## src/rtl/ula_sched.sv

```systemverilog
// ula_sched: two-requester round-robin front end for a single-cycle ULA.
// One operation is in flight at a time; operands are registered on accept,
// the ULA result is captured one cycle later and held until the consumer
// takes it.
//
// state      | meaning
// -----------+-----------------------------------------------
// ST_IDLE    | accepting; arbiter may grant one requester
// ST_EXEC    | ULA evaluating the latched operands
// ST_RESP    | result held on rsp_*, waiting for rsp_ready
module ula_sched (
  input  logic        clk,
  input  logic        rst_n,

  input  logic        req0_valid,
  output logic        req0_ready,
  input  logic [3:0]  req0_select,
  input  logic [31:0] req0_data1,
  input  logic [31:0] req0_data2,

  input  logic        req1_valid,
  output logic        req1_ready,
  input  logic [3:0]  req1_select,
  input  logic [31:0] req1_data1,
  input  logic [31:0] req1_data2,

  output logic [3:0]  select_ula,
  output logic [31:0] data1_in,
  output logic [31:0] data2_in,
  input  logic [31:0] data_out,
  input  logic        zero,

  output logic        rsp_valid,
  input  logic        rsp_ready,
  output logic        rsp_id,
  output logic [31:0] rsp_data,
  output logic        rsp_zero
);

  localparam logic [1:0] ST_IDLE = 2'd0;
  localparam logic [1:0] ST_EXEC = 2'd1;
  localparam logic [1:0] ST_RESP = 2'd2;

  logic [1:0]  state_q, state_d;
  logic        last_grant_q, last_grant_d;
  logic [3:0]  op_sel_q, op_sel_d;
  logic [31:0] op_a_q, op_a_d;
  logic [31:0] op_b_q, op_b_d;
  logic        op_id_q, op_id_d;
  logic [31:0] rsp_data_q, rsp_data_d;
  logic        rsp_zero_q, rsp_zero_d;

  logic        grant0, grant1;
  logic        accept;
  logic        grant_id;

  // Round-robin arbitration: a lone requester wins; under contention the
  // requester that did not win last time wins. Readies are masked by rst_n
  // so they read 0 for the whole reset window, even with valids asserted.
  always_comb begin
    grant0     = req0_valid && (!req1_valid || last_grant_q);
    grant1     = req1_valid && (!req0_valid || !last_grant_q);
    req0_ready = rst_n && (state_q == ST_IDLE) && grant0;
    req1_ready = rst_n && (state_q == ST_IDLE) && grant1;
    accept     = req0_ready || req1_ready;
    grant_id   = req1_ready;
  end

  // Next-state and register-update logic for the three-state sequencer.
  always_comb begin
    state_d      = state_q;
    last_grant_d = last_grant_q;
    op_sel_d     = op_sel_q;
    op_a_d       = op_a_q;
    op_b_d       = op_b_q;
    op_id_d      = op_id_q;
    rsp_data_d   = rsp_data_q;
    rsp_zero_d   = rsp_zero_q;
    case (state_q)
      ST_IDLE: begin
        if (accept) begin
          op_sel_d     = grant_id ? req1_select : req0_select;
          op_a_d       = grant_id ? req1_data1  : req0_data1;
          op_b_d       = grant_id ? req1_data2  : req0_data2;
          op_id_d      = grant_id;
          last_grant_d = grant_id;
          state_d      = ST_EXEC;
        end
      end
      ST_EXEC: begin
        rsp_data_d = data_out;
        rsp_zero_d = zero;
        state_d    = ST_RESP;
      end
      ST_RESP: begin
        if (rsp_ready) begin
          state_d = ST_IDLE;
        end
      end
      default: begin
        state_d = ST_IDLE;
      end
    endcase
  end

  // State and datapath registers; reset drops any in-flight operation.
  always_ff @(posedge clk or negedge rst_n) begin
    if (!rst_n) begin
      state_q      <= ST_IDLE;
      last_grant_q <= 1'b1;
      op_sel_q     <= 4'd0;
      op_a_q       <= 32'd0;
      op_b_q       <= 32'd0;
      op_id_q      <= 1'b0;
      rsp_data_q   <= 32'd0;
      rsp_zero_q   <= 1'b0;
    end else begin
      state_q      <= state_d;
      last_grant_q <= last_grant_d;
      op_sel_q     <= op_sel_d;
      op_a_q       <= op_a_d;
      op_b_q       <= op_b_d;
      op_id_q      <= op_id_d;
      rsp_data_q   <= rsp_data_d;
      rsp_zero_q   <= rsp_zero_d;
    end
  end

  // ULA operands come only from registers, never from the request ports.
  assign select_ula = op_sel_q;
  assign data1_in   = op_a_q;
  assign data2_in   = op_b_q;

  assign rsp_valid  = (state_q == ST_RESP);
  assign rsp_id     = op_id_q;
  assign rsp_data   = rsp_data_q;
  assign rsp_zero   = rsp_zero_q;

endmodule

```

## config.mk

```make
export PLATFORM = ihp-sg13g2
export DESIGN_NAME = ula_sched
export DESIGN_NICKNAME = d
export VERILOG_FILES = /design/src/rtl/ula_sched.sv
export SDC_FILE = /design/constraint.sdc
export NUM_CORES = 1
export LEC_CHECK = 0
export BUFFER_PORTS_ARGS = -buffer_cell sg13g2_buf_2
export CAP_MARGIN = 15
export CORE_MARGIN = 18
export CORE_UTILIZATION = 45
export CTS_CLUSTER_SIZE = 4
export DETAILED_ROUTE_END_ITERATION = 6
export PLACE_DENSITY = 0.8
export SYNTH_ARGS = -nofsm -noshare
export SYNTH_HDL_FRONTEND = slang
export SYNTH_SLANG_ARGS = --single-unit
export TNS_END_PERCENT = 30
```

## constraint.sdc

```tcl
create_clock -name clk -period 1.46 [get_ports clk]
set_clock_uncertainty 0.15 [all_clocks]
set_input_delay 0.292 -clock clk [delete_from_list [all_inputs] [get_ports clk]]
set_output_delay 0.292 -clock clk [all_outputs]
set_load 0.05 [all_outputs]
```

==> results.md, run 1 <==
- Area growth from synthesis to layout: 59.2%
- Post-synthesis net count: 571
- Iteration-0 DRC Markers: 258
- Cells along the critical path: nand2b_2, nor4_2, buf_8, buf_16
- Final Cycle Share: 0.998
- Number of global-route vias before repair: 4505
- Filler-free cell count of the finished design: 812
- Vert. Die Dim: 169 um
- Placer Congestion: 0.602
- Max VDD drop: 10200 uV
- Top cell type's share of synthesized area: 0.643
- Ratio of cells with drive above 1 in the final layout: 0.409
- Critical path's slowest cell: dfrbpq_2
- Final Setup Violations: 0
- Failing checks: fanout limit
- Post-synthesis cell count: 397
- Post-synth top cells: 105 x dfrbpq_1, 71 x inv_1, 68 x a22oi_1, 58 x o21ai_1, 33 x mux2_1
- Initial core utilization: 0.455
- Critical path depth: 4
- Worst Reg-to-Reg Cells: 8
- Multiplexer share of the synthesized area: 0.0748
- First-pass GRT wire length: 32800 um
- Drt wl/cell: 29.9 um
- Post-route ant nets: 0
- Worst-Margin Slew: 0.248 ns
- Syn avg cell area: 20.2 um^2
- Largest net degree at the start of global routing: 17
- Fmax: 0.686 GHz
- IO buf count: 278
- Total global routing overflow: 0
- Clock sink count: 105
- Setup crit start kind: register
- Htree depth: 4
- Antenna diodes: 0
- Critical path type: reg -> out
- CP max stage delay: 0.19 ns
- Post-synth top area cell: dfrbpq_1
- Post-Route WL: 24300 um
- Initial antenna violation count: 0
- Die Footprint: 0.0287 mm^2
- Dpl cells: 712
- Top post-synthesis cells by area: dfrbpq_1 64%, a22oi_1 9.2%, mux2_1 7.5%, o21ai_1 6.6%, inv_1 4.8%
- Row count: 35
- Clock Latency Late Sink: 0.33 ns
- Tot GR Track Use: 0.102
- Register area share after synthesis: 0.643
- Arrival @ worst endpoint: 1.01 ns
- Pins Over Slew Limit: 0
- Post-route design area: 0.0127 mm^2
- Critical Path RT: 1.02 ns
- Yosys reg bits: 105
- Delay-heaviest family, CP: simple AND/OR/NAND/NOR gates
- Yosys synthesis warning count: 1
- Num ports: 279
- Compound-gate portion of the synthesized area: 0.171
- Count leader, synth: dfrbpq_1
- Final hold viol count: 0
- Max-fanout violation count: 1
- DR pass1 iterations: 4
- FILL cells: 750
- WP buf/inv: 2
- DRC: 0
- Yosys cell types: 18
- HPWL after DPL: 18100 um
- Leak: 430 nW
- Root buf cell: buf_4
- HP Class: in -> reg
- Max clock buf depth: 2
- Final period demand of the worst path: 1.46 ns
- Power per cell area: 1060 mW/mm^2
- Area after DPL: 0.0110 mm^2
- Synthesized area: 0.00801 mm^2
- XOR/XNOR share of the synthesized area: 0
- Nets: 981
- TritonCTS clock tree: built
- Die X: 169 um
- CP Max Fanout: 3
- Unrepaired setup endpoints after global routing: yes
- Storage element area: 0.00515 mm^2
- Largest family of logic cells by synthesized area: compound AO/OA/AOI/OAI gates
- Hold path cells: 3
- Simple-gate share of the synthesized area: 0.0283
- Max-cap violations: 0
- Worst slew margin relative to its limit: 0.901
- Vias per cell: 5.67
- Number of CTS-inserted buffers: 17
- Synth Flop Type: dfrbpq_1
- TAP cells: 0
- Clock Pin Slew Worst Setup and Hold Paths: 0.04 ns
- Via count: 4602
- Outcome: complete, but fails checks
- Core Region: 0.0176 mm^2
- CP Capture Type: primary output
- Area of the multi-input gates: 0.00220 mm^2
## power breakdown
group	internal, mW	total, mW	switching, mW
logic	1.94	5.62	3.68
registers	5.83	6.30	0.473
clock network	0.841	1.53	0.689
## worst min-delay path: stages
cell	delay (ns)
buf_2	0.05
a22oi_1	0.05
o21ai_1	0.04
## sequential cells by signal (all words and copies together) (netlist names)
name          count
data1_in         32
state_q           2
data2_in         32
rsp_zero          1
rsp_data         32
select_ula        4
rsp_id            1
last_grant_q      1
## stage by stage
step | setup TNS [ns] | setup WS (ns) | total power, mW | hold slack (ns) | utilization
2_1_floorplan | 0 | 0.161 | 9.80 | 0.141 | -
3_3_place_gp | 0 | 0.0526 | 11.6 | 0.136 | 0.625
3_5_place_dp | -0.0388 | -0.0199 | 11.7 | 0.137 | 0.625
4_1_cts | -0.0340 | -0.0246 | 13.4 | 0.000231 | 0.688
5_1_grt | -0.152 | -0.0709 | 14.0 | 0.000733 | 0.725
6_report | 0 | 0.00326 | 13.5 | 0.0127 | 0.725
## layout by cell type, fill, tap and decap left out, drive strengths merged
cell / netlist / layout
a21o: 1 / 1
a21oi: 10 / 10
a22oi: 68 / 68
and2: 1 / 1
buf: 29 / 365
dfrbpq: 105 / 105
dlygate4sd3: 0 / 72
inv: 71 / 78
mux2: 33 / 33
nand2b: 13 / 13
nor2: 2 / 2
nor2b: 3 / 3
nor4: 2 / 2
o21ai: 58 / 58
or2: 1 / 1
## cells by family after synthesis
logic type	after synthesis
buffers and inverters	100
multiplexers	33
AO/OA/AOI/OAI	137
flip-flops	105
AND/OR/NAND/NOR	22
## per-layer routing
metal	wire, um	track usage
Metal3	9600	0.147
Metal4	901	0.000639
Metal2	13800	0.278
Metal5	0	0
## final timing paths
kind | from | to | slack (ns)
max in group asynchronous | rst_n | rsp_data[21] | 0.42
hold reg to reg | data1_in[9] | data1_in[9] | 0.15
setup reg to reg | state_q[1] | data1_in[11] | 0.07
min in group asynchronous | rst_n | data1_in[13] | 0.21
hold / removal | req0_data2[13] | data2_in[13] | 0.01
setup / recovery | state_q[1] | req1_ready | 0.003
## final cells by class
type | count | share of cell area
timing repair buffer | 420 | 0.360
clock inverter | 7 | 0.00299
clock buffer | 17 | 0.0307
inverter | 71 | 0.0303
multi-input combinational | 192 | 0.172
sequential | 105 | 0.404
## what timing repair did
action	CTS	global route
setup buffers	4	0
endpoints found under the hold margin	36	31
setup endpoints to repair	2	35
resized for setup	8	10
pin swaps	2	1
hold buffers	36	36
No activity file was read; power rests on OpenSTA's default activity.
==> inputs of run 2 (changes only) <==
--- a/config.mk
+++ b/config.mk
@@ -11,6 +11,7 @@
 export CORE_UTILIZATION = 45
 export CTS_CLUSTER_SIZE = 4
 export DETAILED_ROUTE_END_ITERATION = 6
+export HOLD_SLACK_MARGIN = 0.15
 export PLACE_DENSITY = 0.8
 export SYNTH_ARGS = -nofsm -noshare
 export SYNTH_HDL_FRONTEND = slang
==> run 2 against run 1 <==
  * The run ends with fanout limit, setup timing unresolved
  * First-iteration DRC count up 69%
  * Setup slack got worse by 0.015 ns
  * Utilization grew 9.3 points
  * Total power grew 2.7%
  * Sequential cell count did not move
==> results.md, run 2 (synthesis results as in run 1) <==
- Failing checks: fanout limit, setup timing (was fanout limit)
- Initial core utilization: 0.455 (unchanged)
- Area growth from synthesis to layout: 79.6% (was 59.2%)
- Clock sink count: 105 (unchanged)
- Sw power: 5.05 mW (was 4.84 mW)
- Post-Route WL: 31000 um (was 24300 um)
- Tot GR Track Use: 0.133 (was 0.102)
- TAP cells: 0 (unchanged)
- TritonCTS clock tree: built (unchanged)
- Die Footprint: 0.0287 mm^2 (unchanged)
- Number of CTS-inserted buffers: 17 (unchanged)
- Power per cell area: 961 mW/mm^2 (was 1060 mW/mm^2)
- Max-cap violations: 0 (unchanged)
- Vias per cell: 5.98 (was 5.67)
- Die X: 169 um (unchanged)
- Nets: 1080 (was 981)
- Leak: 379 nW (was 430 nW)
- Crit Reg-Reg Startpoint: state_q[1] (unchanged)
- Iteration-0 DRC Markers: 435 (was 258)
- Final hold viol count: 0 (unchanged)
- Total global routing overflow: 0 (unchanged)
- Ratio of cells with drive above 1 in the final layout: 0.364 (was 0.409)
- Worst-Margin Slew: 0.246 ns (was 0.248 ns)
- Worst slew margin relative to its limit: 0.902 (was 0.901)
- WL Metal3: 10700 um (was 9600 um)
- Post-route ant nets: 0 (unchanged)
- Critical path type: reg -> out (unchanged)
- Area after DPL: 0.0110 mm^2 (unchanged)
- DR pass1 iterations: 5 (was 4)
- HP Class: reg -> reg (was in -> reg)
- Outcome: complete, but fails checks (unchanged)
- Clock share of power: 0.113 (was 0.114)
- Critical Path RT: 1.02 ns (about the same)
- Max-fanout violation count: 1 (unchanged)
- Dpl cells: 712 (unchanged)
- Drt wl/cell: 34.0 um (was 29.9 um)
- Comb power frac: 0.428 (was 0.418)
- Via count: 5447 (was 4602)
- Clock Latency Late Sink: 0.33 ns (about the same)
- R2r setup slk: 0.02 ns (was 0.07 ns)
- Initial antenna violation count: 0 (unchanged)
- Commonest non-fill, non-tap cells in the layout: 285 x buf_2, 170 x dlygate4sd3_1, 104 x dfrbpq_1, 78 x inv_1, 68 x a22oi_1 (was 287 x buf_2, 103 x dfrbpq_1, 78 x inv_1, 72 x dlygate4sd3_1, 68 x a22oi_1)
- Setup crit start kind: register (unchanged)
- Num ports: 279 (unchanged)
- Arrival @ worst endpoint: 1.03 ns (was 1.01 ns)
- Unrepaired setup endpoints after global routing: yes (unchanged)
- Max clock buf depth: 2 (unchanged)
- Filler-free cell count of the finished design: 911 (was 812)
- FILL cells: 561 (was 750)
- Switching share of total power: 0.365 (was 0.360)
- Final Cycle Share: 1.01 (was 0.998)
- Clock Pin Slew Worst Setup and Hold Paths: 0.04 ns (about the same)
- Placer Congestion: 0.602 (unchanged)
- Max VDD drop: 13800 uV (was 10200 uV)
- Post-route design area: 0.0144 mm^2 (was 0.0127 mm^2)
- Antenna diodes: 0 (unchanged)
- Capture point of the critical path: req1_ready (unchanged)
- RR Endpoint: data1_in[16] (was data1_in[11])
- Htree depth: 4 (unchanged)
- Worst Setup SP: state_q[1] (unchanged)
- CP Capture Type: primary output (unchanged)
- Number of global-route vias before repair: 5208 (was 4505)
- First-pass GRT wire length: 41600 um (was 32800 um)
- HPWL after DPL: 18100 um (unchanged)
- Vert. Die Dim: 169 um (unchanged)
- Final setup margin: -0.0118 ns (was 0.00326 ns)
- Pins Over Slew Limit: 0 (unchanged)
- Metal2 Wirelength: 16600 um (was 13800 um)
- Util after Layout: 0.817 (was 0.725)
- Row count: 35 (unchanged)
- Int Pwr: 8.77 mW (was 8.62 mW)
- Total negative slack: -0.0150 ns (was 0 ns)
- Root buf cell: buf_4 (unchanged)
- Final period demand of the worst path: 1.47 ns (was 1.46 ns)
- Commonest non-fill, non-tap cell in the layout: buf_2 (unchanged)
- Wire length on Metal4: 3740 um (was 901 um)
- Seq pwr share: 0.459 (was 0.469)
- IO buf count: 278 (unchanged)
- Fmax: 0.679 GHz (was 0.686 GHz)
- Worst Reg-to-Reg Cells: 8 (unchanged)
- Core Region: 0.0176 mm^2 (unchanged)
- DRC: 0 (unchanged)
- Hold Slack: 0.148 ns (was 0.0127 ns)
- Largest net degree at the start of global routing: 17 (unchanged)
- CP Max Fanout: 3 (unchanged)
- Final Setup Violations: 2 (was 0)
==> run 2: worst min-delay path by stage <==
stage	from	end	slack (ns)	cells after the start
after floorplan	last_grant_q	last_grant_q	0.14	2
after global placement	rsp_id	rsp_id	0.14	2
after detailed placement	data2_in[5]	data2_in[5]	0.14	2
after CTS	req1_data2[14]	data2_in[14]	0.03	3
after global routing	data2_in[4]	data2_in[4]	0.16	2
final	data1_in[7]	data1_in[7]	0.15	2
==> run 2: routing by layer <==
| metal | GRT usage | part of all wire | vias up |
|---|---|---|---|
| Metal1 | - | - | 2481 |
| Metal2 | 0.367 | 0.53 | 2558 |
| Metal3 | 0.163 | 0.35 | 402 |
| Metal4 | 0.0323 | 0.12 | 6 |
| Metal5 | 0 | 0.00035 | - |
==> run 2: cell type report <==
cell class              count  area (um^2)  area share
clock buffers              17          392      0.0273
clock inverters             7         38.1     0.00265
inverters                  71          386      0.0269
multi-input cells         192         2200       0.153
flip-flops and latches    105         5150       0.358
repair buffers            519         6220       0.433
==> run 2: critical path, cell delays in order, from the launching register on <==
cell and delay [ns]:
dfrbpq_2 0.19, nand2b_2 0.12, nor4_2 0.18, buf_8 0.13, buf_16 0.07
==> run 2: what timing repair did <==
action	4_1_cts	5_1_grt
pin swaps	2	5
resized for setup	8	14
hold buffers	149	21
hold endpoints to repair	102	21
setup buffers	4	2
endpoints found under the setup margin	2	51
==> run 2: through the flow <==
| stage | power (mW) | worst slack [ns] |
|---|---|---|
| after floorplan | 9.80 | 0.161 |
| after global placement | 11.6 | 0.0526 |
| after detailed placement | 11.7 | -0.0199 |
| after CTS | 13.6 | -0.0246 |
| after global routing | 14.3 | -0.0767 |
| final | 13.8 | -0.0118 |
==> run 2: power groups by stage <==
| stage | registers [mW] | logic (mW) | clock network, mW |
|---|---|---|---|
| floorplan | 8.47 | 1.32 | 0 |
| global placement | 6.28 | 5.31 | 0 |
| detailed placement | 6.32 | 5.40 | 0 |
| CTS | 6.30 | 5.70 | 1.56 |
| global route | 6.43 | 6.19 | 1.69 |
| finish | 6.34 | 5.92 | 1.56 |
==> inputs of run 3 (changes only) <==
--- a/config.mk
+++ b/config.mk
@@ -7,7 +7,6 @@
 export LEC_CHECK = 0
 export BUFFER_PORTS_ARGS = -buffer_cell sg13g2_buf_2
 export CAP_MARGIN = 15
-export CORE_MARGIN = 18
 export CORE_UTILIZATION = 45
 export CTS_CLUSTER_SIZE = 4
 export DETAILED_ROUTE_END_ITERATION = 6
==> constraint.sdc (replaced) <==
create_clock -name clk -period 1.46 [get_ports clk]
set_clock_uncertainty 0.15 [all_clocks]
set_input_delay 0.292 -clock clk [delete_from_list [all_inputs] [get_ports clk]]
set_output_delay 0.292 -clock clk [all_outputs]
set_load 0.01 [all_outputs]
==> run 3 against run 2 <==
  * Largest power group unchanged
  * Critical path depth is the same
  * Largest cell class unchanged
  * Setup slack got worse by 0.022 ns
  * Final area fell by 0.52%
  * Total power shrank 15%
  * The flow still finishes with violations (fanout limit, setup timing)
  * Clock power is essentially flat
==> results.md, run 3 (synthesis results as in run 1) <==
- Outcome: complete, but fails checks (unchanged)
- Failing checks: fanout limit, setup timing (unchanged)
- Core Region: 0.0171 mm^2 (was 0.0176 mm^2)
- Final Setup Violations: 2 (unchanged)
- Pins Over Slew Limit: 0 (unchanged)
- Critical path type: reg -> out (unchanged)
- Post-route ant nets: 0 (unchanged)
- Worst-Margin Slew: 0.356 ns (was 0.246 ns)
- Filler-free cell count of the finished design: 919 (was 911)
- CP Max Fanout: 4 (was 3)
- Nets: 1088 (was 1080)
- Arrival @ worst endpoint: 1.05 ns (was 1.03 ns)
- Unrepaired setup endpoints after global routing: yes (unchanged)
- Vert. Die Dim: 168 um (was 169 um)
- Max-cap violations: 0 (unchanged)
- HP Class: reg -> reg (unchanged)
- Root buf cell: buf_4 (unchanged)
- Initial core utilization: 0.468 (was 0.455)
- Post-route design area: 0.0143 mm^2 (was 0.0144 mm^2)
- Worst Reg-to-Reg Cells: 9 (was 8)
- Seq pwr share: 0.540 (was 0.459)
- Hold path cells: 2 (unchanged)
- Largest net degree at the start of global routing: 17 (unchanged)
- Dpl cells: 717 (was 712)
- Commonest non-fill, non-tap cell in the layout: buf_2 (unchanged)
- Max VDD drop: 10100 uV (was 13800 uV)
- Clock share of power: 0.132 (was 0.113)
- HPWL after DPL: 18700 um (was 18100 um)
- TAP cells: 0 (unchanged)
- Max clock buf depth: 2 (unchanged)
- Tot GR Track Use: 0.138 (was 0.133)
- R2r setup slk: 0.03 ns (was 0.02 ns)
- Area after DPL: 0.0110 mm^2 (about the same)
- Power per cell area: 822 mW/mm^2 (was 961 mW/mm^2)
- Final period demand of the worst path: 1.49 ns (was 1.47 ns)
- Row count: 34 (was 35)
- CP Capture Type: primary output (unchanged)
- Fmax: 0.669 GHz (was 0.679 GHz)
- Hold Slack: 0.148 ns (about the same)
- Htree depth: 4 (unchanged)
- First-pass GRT wire length: 42300 um (was 41600 um)
- Number of CTS-inserted buffers: 17 (unchanged)
- Max-fanout violation count: 1 (unchanged)
- Area of the multi-input gates: 0.00220 mm^2 (about the same)
- Final hold viol count: 0 (unchanged)
- Ratio of cells with drive above 1 in the final layout: 0.357 (was 0.364)
- Util after Layout: 0.837 (was 0.817)
- Area growth from synthesis to layout: 78.7% (was 79.6%)
- DR pass1 iterations: 5 (unchanged)
- Clock Latency Late Sink: 0.34 ns (was 0.33 ns)
- Switching share of total power: 0.262 (was 0.365)
- Iteration-0 DRC Markers: 480 (was 435)
- IO buf count: 278 (unchanged)
- Final setup margin: -0.0338 ns (was -0.0118 ns)
- Die Footprint: 0.0284 mm^2 (was 0.0287 mm^2)
- Antenna diodes: 0 (unchanged)
- Die X: 168 um (was 169 um)
- Worst slew margin relative to its limit: 0.858 (was 0.902)
- Via count: 5624 (was 5447)
- Critical Path RT: 1.02 ns (about the same)
- Num ports: 279 (unchanged)
- Number of global-route vias before repair: 5298 (was 5208)
- Total global routing overflow: 0 (unchanged)
- Drt wl/cell: 34.5 um (was 34.0 um)
- Int Pwr: 8.68 mW (was 8.77 mW)
- Initial antenna violation count: 0 (unchanged)
- Clock sink count: 105 (unchanged)
- Overall power: 11.8 mW (was 13.8 mW)
- Placer Congestion: 0.606 (was 0.602)
- FILL cells: 501 (was 561)
- Comb power frac: 0.328 (was 0.428)
- Setup crit start kind: register (unchanged)
- Commonest non-fill, non-tap cells in the layout: 286 x buf_2, 170 x dlygate4sd3_1, 104 x dfrbpq_1, 78 x inv_1, 68 x a22oi_1 (was 285 x buf_2, 170 x dlygate4sd3_1, 104 x dfrbpq_1, 78 x inv_1, 68 x a22oi_1)
- Post-Route WL: 31700 um (was 31000 um)
- Storage element area: 0.00515 mm^2 (unchanged)
- DRC: 0 (unchanged)
- Leak: 351 nW (was 379 nW)
- Clock Pin Slew Worst Setup and Hold Paths: 0.04 ns (about the same)
- Vias per cell: 6.12 (was 5.98)
- Sw power: 3.09 mW (was 5.05 mW)
- Final Cycle Share: 1.02 (was 1.01)
- TritonCTS clock tree: built (unchanged)
## run 3: changes by cell type in the layout (fill, tap and decap cells not counted)
cell / previous run / this run
buf_16: 2 / 0
buf_4: 9 / 7
buf_1: 38 / 52
buf_2: 285 / 286
or2_1: 1 / 0
nor2b_1: 3 / 2
nor2b_2: 0 / 1
buf_8: 32 / 29
or2_2: 0 / 1
## run 3: power by group through the flow
stage               sequential (mW)  combinational [mW]  clock, mW
finish                         6.36                3.86       1.55
global route                   6.44                4.12       1.68
CTS                            6.30                3.64       1.54
detailed placement             6.33                3.37          0
global placement               6.28                3.27          0
floorplan                      6.52                1.29          0
## run 3: cell type report
cell class	instances	area share
flip-flops and latches	105	0.360
clock inverters	7	0.00266
multi-input cells	192	0.154
clock buffers	17	0.0274
repair buffers	527	0.429
inverters	71	0.0270
## run 3: final timing paths
check / startpoint / end
max: state_q[1] / req0_ready
min: data2_in[11] / data2_in[11]
max reg2reg: state_q[1] / data2_in[2]
min reg2reg: data2_in[11] / data2_in[11]
max in group asynchronous: rst_n / rsp_data[8]
min in group asynchronous: rst_n / data1_in[22]
## run 3: critical path: stages (launching register included)
cell      delay (ns)
dfrbpq_2        0.19
nand2b_2        0.12
nor4_2          0.21
buf_8           0.13
buf_8           0.07
## run 3: timing repair
item	CTS	global route
endpoints found under the hold margin	102	20
pin swaps	2	5
setup buffers	4	5
resized for setup	3	9
hold buffers	150	20
setup endpoints to repair	2	32
## run 3: routing by layer
| metal | share of wire | routed length (um) | up-vias | global-route usage |
|---|---|---|---|---|
| Metal2 | 0.52 | 16400 | 2663 | 0.373 |
| Metal1 | - | - | 2496 | - |
| Metal5 | 0.0023 | 72 | - | 0 |
| Metal4 | 0.13 | 4050 | 10 | 0.0300 |
| Metal3 | 0.35 | 11200 | 455 | 0.177 |
## run 3: per-stage QoR
step                worst slack [ns]  setup TNS [ns]
finish                       -0.0338         -0.0519
floorplan                      0.232               0
detailed placement           -0.0132         -0.0236
CTS                          -0.0343         -0.0584
global placement              0.0535               0
global route                 -0.0938          -0.559
